[config.mk]
export PLATFORM = ihp-sg13g2
export DESIGN_NAME = pipe_tracker
export DESIGN_NICKNAME = d
export VERILOG_FILES = /design/src/rtl/pipe_pkg.sv /design/src/rtl/pipe_stage_reg.sv /design/src/rtl/pipe_tracker.sv
export SDC_FILE = /design/constraint.sdc
export NUM_CORES = 1
export LEC_CHECK = 0
export BUFFER_PORTS_ARGS = -buffer_cell sg13g2_buf_2
export CAP_MARGIN = 20
export CORE_UTILIZATION = 47
export DETAILED_ROUTE_END_ITERATION = 8
export PLACE_DENSITY_LB_ADDON = 0.15
export SYNTH_ARGS = -nofsm -noshare
export SYNTH_HDL_FRONTEND = slang
export SYNTH_SLANG_ARGS = --single-unit
[constraint.sdc]
create_clock -name clk -period 1.6 [get_ports clk]
set_clock_uncertainty 0.15 [all_clocks]
set_input_delay 0.48 -clock clk [delete_from_list [all_inputs] [get_ports clk]]
set_output_delay 0.48 -clock clk [all_outputs]
set_load 0.005 [all_outputs]
[src/rtl/pipe_pkg.sv]
// Shared constants and types for the instruction-tracking pipeline.
// Contents: register-index width, the canonical NOP used for bubbles and
// the forward-select type, which is wide enough for the deepest legal pipe
// (8 stages).
package pipe_pkg;

  localparam int unsigned RIDX_W   = 5;
  localparam int unsigned FW_MAX_W = 3;

  // addi x0, x0, 0
  localparam logic [31:0] NOP_INSTR = 32'h0000_0013;

  typedef logic [FW_MAX_W-1:0] fw_sel_t;

endpackage

[src/rtl/pipe_stage_reg.sv]
// One pipeline stage register.
// Ports:
//   clk, rst   clock, asynchronous active-low reset (loads BUBBLE)
//   hold       keep the current contents
//   clear      load BUBBLE; wins over hold
//   d, q       stage payload in/out (packed, W bits)
module pipe_stage_reg #(
  parameter int unsigned   W      = 1,
  parameter logic [W-1:0]  BUBBLE = '0
) (
  input  logic         clk,
  input  logic         rst,
  input  logic         hold,
  input  logic         clear,
  input  logic [W-1:0] d,
  output logic [W-1:0] q
);

  always_ff @(posedge clk or negedge rst) begin
    if (!rst) begin
      q <= BUBBLE;
    end else if (clear) begin
      q <= BUBBLE;
    end else if (!hold) begin
      q <= d;
    end
  end

endmodule

[src/rtl/pipe_tracker.sv]
// Instruction-tracking pipeline: carries {valid, instr, ctrl, rwe, ld} for
// every in-flight instruction through STAGES stages and resolves stalls,
// bubbles, flushes and forward selects centrally.
// Ports:
//   clk, rst                   clock, asynchronous active-low reset
//   in_valid/instr/ctrl/rwe/ld decode-stage inputs (stage 0)
//   redirect                   taken branch/jump resolved in stage 1
//   ext_stall                  external freeze of the whole pipe
//   stall                      hold PC and stage-0 input this cycle
//   st_valid/instr/ctrl/rwe    per-stage state, stage k in slice k
//   fw_sel1, fw_sel2           forward source for stage-1 rs1/rs2 (0 = regfile)
//   retire                     last stage valid and advancing
// Optional: define PIPE_TRACKER_PERF_EN to add perf_retired / perf_bubbles.
module pipe_tracker
  import pipe_pkg::*;
#(
  parameter int unsigned XLEN       = 32,
  parameter int unsigned CW         = 25,
  parameter int unsigned STAGES     = 4,
  parameter int unsigned LOAD_STAGE = 2,
  localparam int unsigned FW_W      = $clog2(STAGES)
) (
  input  logic                   clk,
  input  logic                   rst,
  input  logic                   in_valid,
  input  logic [XLEN-1:0]        in_instr,
  input  logic [CW-1:0]          in_ctrl,
  input  logic                   in_rwe,
  input  logic                   in_ld,
  input  logic                   redirect,
  input  logic                   ext_stall,
  output logic                   stall,
  output logic [STAGES-1:0]      st_valid,
  output logic [STAGES*XLEN-1:0] st_instr,
  output logic [STAGES*CW-1:0]   st_ctrl,
  output logic [STAGES-1:0]      st_rwe,
  output logic [FW_W-1:0]        fw_sel1,
  output logic [FW_W-1:0]        fw_sel2,
`ifdef PIPE_TRACKER_PERF_EN
  output logic [31:0]            perf_retired,
  output logic [31:0]            perf_bubbles,
`endif
  output logic                   retire
);

  typedef struct packed {
    logic            valid;
    logic [XLEN-1:0] instr;
    logic [CW-1:0]   ctrl;
    logic            rwe;
    logic            ld;
  } stage_t;

  localparam stage_t BUBBLE = '{valid: 1'b0, instr: XLEN'(NOP_INSTR),
                                ctrl: '0, rwe: 1'b0, ld: 1'b0};

  stage_t              st_d [STAGES];
  stage_t              st_q [STAGES];
  logic [STAGES-1:0]   hold;
  logic [STAGES-1:0]   clear;
  logic                load_use;
  fw_sel_t             sel1;
  fw_sel_t             sel2;

  // Stage inputs: stage 0 takes the decode slot, every later stage its predecessor.
  // rwe/ld are qualified by valid on entry so no stage ever holds a stale enable.
  always_comb begin
    st_d[0] = {in_valid, in_instr, in_ctrl, in_rwe & in_valid, in_ld & in_valid};
    for (int k = 1; k < int'(STAGES); k++) begin
      st_d[k] = st_q[k-1];
    end
  end

  for (genvar k = 0; k < int'(STAGES); k++) begin : g_stage
    pipe_stage_reg #(
      .W      ($bits(stage_t)),
      .BUBBLE (BUBBLE)
    ) u_reg (
      .clk   (clk),
      .rst   (rst),
      .hold  (hold[k]),
      .clear (clear[k]),
      .d     (st_d[k]),
      .q     (st_q[k])
    );
  end

  // Load-use: a load still ahead of the load-data mux whose rd is read in stage 0.
  always_comb begin
    load_use = 1'b0;
    for (int j = 1; j < int'(LOAD_STAGE); j++) begin
      if (st_q[j].valid && st_q[j].ld && st_q[j].rwe &&
          (st_q[j].instr[11:7] != RIDX_W'(0)) &&
          ((st_q[j].instr[11:7] == st_q[0].instr[19:15]) ||
           (st_q[j].instr[11:7] == st_q[0].instr[24:20]))) begin
        load_use = 1'b1;
      end
    end
    if (!st_q[0].valid) begin
      load_use = 1'b0;
    end
  end

  // Per-stage hold/clear in priority order: ext_stall, redirect, load-use.
  always_comb begin
    hold  = {STAGES{ext_stall}};
    clear = '0;
    if (!ext_stall) begin
      if (redirect) begin
        clear[0] = 1'b1;
        clear[1] = 1'b1;
      end else if (load_use) begin
        hold[0]  = 1'b1;
        clear[1] = 1'b1;
      end
    end
  end

  assign stall  = ext_stall | (load_use & ~redirect);
  assign retire = st_q[STAGES-1].valid & ~ext_stall;

  // Forward select: scan oldest to youngest so the youngest match is left last.
  always_comb begin
    sel1 = '0;
    sel2 = '0;
    for (int k = int'(STAGES) - 1; k >= 2; k--) begin
      if (st_q[k].valid && st_q[k].rwe && (st_q[k].instr[11:7] != RIDX_W'(0))) begin
        if (st_q[k].instr[11:7] == st_q[1].instr[19:15]) sel1 = FW_MAX_W'(k);
        if (st_q[k].instr[11:7] == st_q[1].instr[24:20]) sel2 = FW_MAX_W'(k);
      end
    end
  end

  assign fw_sel1 = FW_W'(sel1);
  assign fw_sel2 = FW_W'(sel2);

  // Flatten stage state onto the per-stage output buses.
  always_comb begin
    st_valid = '0;
    st_instr = '0;
    st_ctrl  = '0;
    st_rwe   = '0;
    for (int k = 0; k < int'(STAGES); k++) begin
      st_valid[k]              = st_q[k].valid;
      st_instr[k*XLEN +: XLEN] = st_q[k].instr;
      st_ctrl[k*CW +: CW]      = st_q[k].ctrl;
      st_rwe[k]                = st_q[k].valid & st_q[k].rwe;
    end
  end

`ifdef PIPE_TRACKER_PERF_EN
  // Event counters; frozen together with the pipe under ext_stall.
  always_ff @(posedge clk or negedge rst) begin
    if (!rst) begin
      perf_retired <= 32'd0;
      perf_bubbles <= 32'd0;
    end else if (!ext_stall) begin
      if (retire) perf_retired <= perf_retired + 32'd1;
      if (redirect || load_use) perf_bubbles <= perf_bubbles + 32'd1;
    end
  end
`endif

endmodule

; Yosys cells after proc, flatten, opt, wreduce, memory -nomap -nowiden
; Cells that the tools add are included.
[totals]
ff_bits = 240
input_bits = 64
output_inout_bits = 242
elab_cells = 55
[classes]
n_eq_ne = 8
mux = 20
bitwise = 11
reduce_logical = 12
[op_table]
columns = op, n
row1 = two-way mux 60 bit, 4
row2 = equality test 5 bit, 6
row3 = two-way mux 2 bit, 9
row4 = nonzero test 5 bit, 3
row5 = AND 1 bit, 8
row6 = logical AND 1 bit, 8
row7 = two-way mux 1 bit, 7
row8 = inequality test 2 x 1 -> 1 bit (second input constant), 1
row9 = inequality test 2 bit (second input constant), 1
row10 = NOT 1 bit, 2
row11 = logical OR 1 bit, 1
row12 = OR 1 bit, 1

; Longest topological paths before layout
; Gate-level depths: netlist of the first run.
[logic_depth]
depth_word = 11
depth_mapped = 9
mapped_depth_nobuf = 5

; Modules after synthesis
; A second synthesis of the first run with hierarchy kept.
[unflattened]
hier_cells = 1124
area_unflattened_um2 = 21404.4
[modules_own_cells]
columns = mod, instances, cells_each, area_each_um2, seq_area_each_um2
row1 = pipe_stage_reg, 4, 263, 5147.5, 2939.3
row2 = pipe_tracker, 1, 72, 814.6, 0.0

; Worst setup path after synthesis of the first run
; OpenSTA, ideal clock, no wires.
[synth_timing]
path_kind = input to output
from = in ext_stall
to = out stall
arrival_time_ps = 1000
t_required_ps = 970
path_slack_ps = -30
path_stages = 5
cell_sequence = buf_2 buf_1 buf_1 inv_1 o21ai_1
[synth_between]
elab_chain_cells = 1
[synth_lines]
columns = item, line
row1 = start: declaration, pipe_tracker.sv:31  ; input logic ext_stall,
row2 = OR 1 bit, pipe_tracker.sv:119  ; assign stall = ext_stall | (load_use & ~redirect);
row3 = end: declaration, pipe_tracker.sv:32  ; output logic stall,
; No other way between the ends.

; Worst setup path after layout of the first run
[layout_timing]
from = reg g_stage[1].u_reg.q[37]
to = out stall
[layout_between]
elab_chain_cells = 7
[layout_lines]
columns = item, line
row1 = start: declaration, pipe_stage_reg.sv:16  ; output logic [W-1:0] q
row2 = start signal: assignment, pipe_stage_reg.sv:21  ; q <= BUBBLE;
row3 = start signal: assignment, pipe_stage_reg.sv:23  ; q <= BUBBLE;
row4 = start signal: assignment, pipe_stage_reg.sv:25  ; q <= d;
row5 = equality test 5 bit (tied with other cells), pipe_tracker.sv:94  ; ((st_q[j].instr[11:7] == st_q[0].instr[19:15]) ||
row6 = logical OR 1 bit / logical AND 1 bit (equally long branches), "pipe_tracker.sv:94, pipe_tracker.sv:92"
row7 = logical AND 1 bit (*), pipe_tracker.sv:93  ; (st_q[j].instr[11:7] != RIDX_W'(0)) &&
row8 = two-way mux 1 bit (*), pipe_tracker.sv:92  ; if (st_q[j].valid && st_q[j].ld && st_q[j].rwe &&
row9 = two-way mux 1 bit (*), pipe_tracker.sv:99  ; if (!st_q[0].valid) begin
row10 = AND 1 bit (*), pipe_tracker.sv:119
row11 = OR 1 bit (*), pipe_tracker.sv:119
; Mark *: on every way between the ends. The rest lies on a longest branch, timed or not.

==> results of run 1 <==
==> worst max path at each step <==
| stage | startpoint | endpoint | slack, ns | cells after the start |
|---|---|---|---|---|
| after CTS | g_stage[1].u_reg.q[34] | stall | -0.28 | 6 |
| after global placement | redirect | stall | -0.04 | 4 |
| final | g_stage[1].u_reg.q[37] | stall | -0.25 | 6 |
| after floorplan | ext_stall | stall | 0.02 | 5 |
| after detailed placement | redirect | stall | -0.05 | 4 |
| after global routing | g_stage[1].u_reg.q[1] | stall | -0.35 | 5 |
==> worst max-delay path, stage by stage (launching register included) <==
cell and delay (ns):
dfrbpq_2 0.20, xor2_1 0.12, nor3_2 0.10, a22oi_1 0.10, buf_8 0.10, o21ai_1 0.17
buf_2 0.13
==> logic make-up (layout without fill, tap and decap cells) <==
family | Yosys count | in the layout | share of synthesized area
buffers and inverters | 382 | 663 | 0.146
AO/OA/AOI/OAI | 191 | 191 | 0.0886
flip-flops | 238 | 238 | 0.534
multiplexers | 110 | 110 | 0.0914
XOR/XNOR | 30 | 30 | 0.0200
AND/OR/NAND/NOR | 284 | 284 | 0.119
==> stage by stage <==
step           utilization  cells  total power, W  cell area [um^2]
2_1_floorplan            -   1235         0.00980             21800
3_3_place_gp         0.523   1437          0.0105             23800
3_5_place_dp         0.523   1437          0.0105             23800
4_1_cts              0.565   1500          0.0156             25700
5_1_grt              0.572   1516          0.0160             26000
6_report             0.572   1516          0.0156             26000
==> metal layers <==
layer	routed length, um	vias up
Metal2	23000	3968
Metal3	24100	65
Metal1	-	4569
Metal5	0	-
Metal4	307	0
==> layout make-up <==
type	instances	share of cell area
timing repair buffer	548	0.202
inverter	73	0.0153
multi-input combinational	615	0.269
sequential	238	0.450
clock buffer	41	0.0639
clock inverter	1	0.000279
==> timing repair <==
action                                  CTS  global route
setup buffers                            21            17
pin swaps                                19            20
gates cloned                              0             0
resized for setup                        37            25
endpoints found under the setup margin   22           113
==> power groups by stage <==
stage                     Sequential [W]  Clock (W)  Combinational, W
final                            0.00892    0.00505           0.00158
after global routing             0.00897    0.00531           0.00172
after CTS                        0.00893    0.00510           0.00155
after detailed placement         0.00898          0           0.00152
after global placement           0.00898          0           0.00151
after floorplan                  0.00888          0          0.000921
==> cells in the mapped netlist (all sizes together) <==
cell	count
a21o	55
a21oi	3
a22oi	1
and2	58
and3	2
buf	309
dfrbpq	238
inv	73
mux2	110
nand2	132
nand2b	2
nand3	7
nand3b	54
nand4	5
nor2	7
nor2b	1
nor3	7
nor4	3
o21ai	132
or4	6
xnor2	14
xor2	16
==> impl_metrics.csv, run 1 <==
group,metric,value,unit
run_status,status,"finished with violations",
run_status,violations,"setup timing",
timing,hold_viol,0,
global_route,busiest_layer,"Metal2",
power_and_ir_drop,p_comb_frac,0.101,
final_layout,final_nets,1579,
yosys,syn_area,21800,um^2
setup_path,endpoint_kind,"output pin",
final_layout,area_delta_synth_final,19.3,%
timing,fin_crit_sh,1.15,
drt,drtPass1Iterations,6,
power_and_ir_drop,seqPwrFrac,0.574,
worst_hold_path,hp-class,"reg -> reg",
setup_path,r2r_setup_slack,0.04,ns
yosys,synth.area.top_cells,"dfrbpq_1 53%, mux2_1 9.1%, buf_1 9.1%",
floorplan,pin_count,306,
worst_hold_path,hp-start,"g_stage[1].u_reg.q[27]",
timing,whs,0.134,ns
yosys,synthesis.nets,1299,
power_and_ir_drop,clock_power_share,0.325,
floorplan,initial_utilization,0.479,
final_layout,mostFrequentLayoutCells,"357 x buf_2, 213 x dfrbpq_1, 149 x buf_1",
drt,vias,8602,
floorplan,dieArea,62700,um^2
final_layout,largest-register,"g_stage.u_reg.q",
final_layout,largest_reg_flops,238,
clock_network,cts_root_buffer,"buf_8",
drt,drc,0,
timing,worst_slack,-0.245,ns
floorplan,rows,56,
floorplan,die_h,250,um
power_and_ir_drop,switchingPower,0.00272,W
place,portBuffers,305,
setup_path,timing.setup.critical_path_class,"reg -> out",
place,post-place-ws,-0.0533,ns
power_and_ir_drop,power.internal,0.0128,W
setup_path,regToRegStartpoint,"g_stage[0].u_reg.q[59]",
global_route,use_metal2,0.212,
final_layout,seq_area,11700,um^2
drt,post_drt_wl_per_cell,31.3,um
yosys,ys_seq_elements,238,
clock_network,cts_tree,"done",
yosys,syn-mean-instance-area,17.7,um^2
global_route,grt_use_total,0.0966,
drt,wl,47500,um
final_layout,layout_commonest_cell,"buf_2",
global_route,grtUsagemetal3,0.177,
global_route,grt_first_pass_wirelength,69100,um
final_layout,drive_gt1_frac,0.315,
drt,drt_iter0_markers,427,
yosys,synthCells,1235,
setup_path,cp-start-kind,"flop",
yosys,yosys.area.top_type,"dfrbpq_1",
clock_network,clk_latency,0.29,ns
power_and_ir_drop,leakagePower,1410,nW
timing,tns,-0.834,ns
clock_network,htree_levels,3,
final_layout,multi_input_area,7020,um^2
setup_path,cp.arrival,1.22,ns
yosys,synth_cell_types,29,
final_layout,fillCellCount,2423,
power_and_ir_drop,switching_share,0.175,
timing,maxSlewViolCount,0,
power_and_ir_drop,vdd_drop_max,7.81,mV
final_layout,diodes,0,
worst_hold_path,whs_endpoint,"g_stage[1].u_reg.q[27]",
clock_network,cts.sinks,238,
timing,setup_violations,5,
clock_network,clockBufferDepth,3,
global_route,grt_pass1_vias,9404,
clock_network,numCtsBuffers,39,
timing,relSlewSlack,0.910,
yosys,synth_warnings,1,
setup_path,r2r_end,"g_stage[0].u_reg.q[30]",
global_route,antenna_found_initial,0,
timing,period_needed,1.85,ns
setup_path,cp_max_fo,4,
final_layout,reg.largest.list,"g_stage.u_reg.q (238)",
drt,ant_nets,0,
timing,max_freq,0.542,GHz
place,place_congestion,0.549,
floorplan,chipWidth,250,um
timing,tightest_slew,0.226,ns
run,maxCapViolCount,0,
timing,rsz0062_at_grt,"true",
power_and_ir_drop,power.density,597,nW/um^2
clock_network,cts_hold_buf,0,
floorplan,core-area,45500,um^2
yosys,synth_top_area_frac,0.534,
floorplan,nWellTaps,0,
global_route,overflow,0,
setup_path,cp.required,0.97,ns
place,place_hpwl,38100,um
global_route,grt_start_max_net_pins,9,
timing,drv_fanout,0,
setup_path,worst_r2r_path_depth,8,
drt,vias_per_cell,5.67,
yosys,ys_seq_area_frac,0.534,
global_route,metal4_usage,0,
clock_network,path_clk_slew,0.02,ns
worst_hold_path,min_path_cells,2,
(Power assumes the default switching activity.)
==> inputs of run 2 (changes only) <==
- clock period: 1.6 -> 1.9 ns (I/O delays scaled with it)
==> impl_metrics.csv, run 2 (same netlist as run 1, synthesis figures left out) <==
group,metric,value,unit
global_route,grt_use_total,0.0972,
floorplan,nWellTaps,0,
timing,rsz0062_at_grt,"true",
drt,drtPass1Iterations,4,
floorplan,rows,56,
floorplan,chipWidth,250,um
timing,fin_crit_sh,0.986,
run_status,status,"finished clean",
setup_path,timing.setup.critical_path_class,"reg -> out",
setup_path,cp.arrival,1.15,ns
clock_network,cts_hold_buf,0,
setup_path,worst_r2r_path_depth,10,
final_layout,mostFrequentLayoutCells,"337 x buf_2, 215 x dfrbpq_1, 166 x buf_1",
final_layout,largest_reg_flops,238,
final_layout,largest-register,"g_stage.u_reg.q",
timing,maxSlewViolCount,0,
global_route,grt_pass1_vias,9153,
power_and_ir_drop,vdd_drop_max,8.90,mV
final_layout,reg.largest.list,"g_stage.u_reg.q (238)",
floorplan,core-area,45500,um^2
place,place_inst,1416,
setup_path,r2r_end,"g_stage[0].u_reg.q[14]",
clock_network,cts_tree,"done",
final_layout,drive_gt1_frac,0.288,
clock_network,htree_levels,3,
setup_path,cp-start-kind,"flop",
drt,wl,47400,um
clock_network,clockBufferDepth,3,
clock_network,path_clk_slew,0.02,ns
floorplan,dieArea,62700,um^2
setup_path,cp-startpoint,"g_stage[1].u_reg.q[1]",
drt,vias_per_cell,5.74,
drt,vias,8526,
setup_path,cp_max_fo,4,
drt,drt_iter0_markers,338,
setup_path,cp.required,1.18,ns
final_layout,layout_commonest_cell,"buf_2",
floorplan,die_h,250,um
drt,drc,0,
timing,tns,0,ns
setup_path,endpoint_kind,"output pin",
power_and_ir_drop,leakagePower,1430,nW
global_route,overflow,0,
final_layout,diodes,0,
timing,hold_viol,0,
final_layout,area_delta_synth_final,16.4,%
clock_network,cts_root_buffer,"buf_8",
drt,ant_nets,0,
place,place_congestion,0.539,
drt,post_drt_wl_per_cell,31.9,um
worst_hold_path,hp-class,"reg -> reg",
timing,tightest_slew,0.249,ns
clock_network,cts.sinks,238,
clock_network,clk_latency,0.30,ns
final_layout,stdcell_count,1486,
place,place_hpwl,38200,um
global_route,grt_first_pass_wirelength,69100,um
setup_path,critPathCapture,"stall",
place,portBuffers,305,
final_layout,final_nets,1549,
timing,relSlewSlack,0.901,
timing,max_freq,0.534,GHz
power_and_ir_drop,power.density,512,nW/um^2
global_route,grt_start_max_net_pins,9,
timing,period_needed,1.87,ns
clock_network,numCtsBuffers,39,
run,maxCapViolCount,0,
floorplan,initial_utilization,0.479,
setup_path,r2r_setup_slack,0.12,ns
timing,setup_violations,0,
timing,drv_fanout,0,
global_route,antenna_found_initial,0,
setup_path,regToRegStartpoint,"g_stage[1].u_reg.q[36]",
floorplan,pin_count,306,
## run 2: report_power, final
part	internal (W)	switching, W
Sequential	0.00731	0.000220
Clock	0.00279	0.00147
Combinational	0.000626	0.000599
## run 2: worst max-delay path, stage by stage (launching register included)
cell      delay (ns)
dfrbpq_2        0.19
nand4_1         0.17
a21oi_2         0.11
nand3b_1        0.12
o21ai_1         0.15
buf_2           0.12
## run 2: routing by layer
layer	GRT usage	routed length, um	up-vias
Metal5	0	18	-
Metal4	0	541	8
Metal3	0.179	24100	121
Metal2	0.211	22800	3891
Metal1	-	-	4506
## run 2: worst min-delay path by stage
stage                     cells after the start                    from                      to  slack, ns
after floorplan                               2  g_stage[1].u_reg.q[27]  g_stage[1].u_reg.q[27]       0.11
after global placement                        2  g_stage[3].u_reg.q[28]  g_stage[3].u_reg.q[28]       0.12
after detailed placement                      2  g_stage[3].u_reg.q[28]  g_stage[3].u_reg.q[28]       0.13
after CTS                                     2  g_stage[3].u_reg.q[28]  g_stage[3].u_reg.q[28]       0.14
after global routing                          2  g_stage[3].u_reg.q[28]  g_stage[3].u_reg.q[28]       0.15
final                                         2  g_stage[2].u_reg.q[28]  g_stage[2].u_reg.q[28]       0.13
## run 2: layout make-up
cell class | instances | area [um^2]
clock inverters | 1 | 7.26
multi-input cells | 615 | 7010
fillers | 2439 | 20100
inverters | 73 | 397
repair buffers | 518 | 4630
clock buffers | 41 | 1660
flip-flops and latches | 238 | 11700
## run 2: through the flow
step / util / power, W / worst slack [ns] / area (um^2) / hold WS (ns)
after CTS: 0.552 / 0.0130 / -0.0316 / 25100 / 0.136
after global routing: 0.558 / 0.0134 / -0.107 / 25400 / 0.150
after global placement: 0.513 / 0.00876 / 0.0797 / 23300 / 0.123
after floorplan: - / 0.00825 / 0.0903 / 21800 / 0.112
after detailed placement: 0.513 / 0.00878 / 0.0830 / 23300 / 0.129
final: 0.558 / 0.0130 / 0.0269 / 25400 / 0.134
## run 2: repair_timing
item,4_1_cts,5_1_grt
setup endpoints to repair,4,48
setup buffers,10,20
pin swaps,4,10
gates resized for setup,11,35
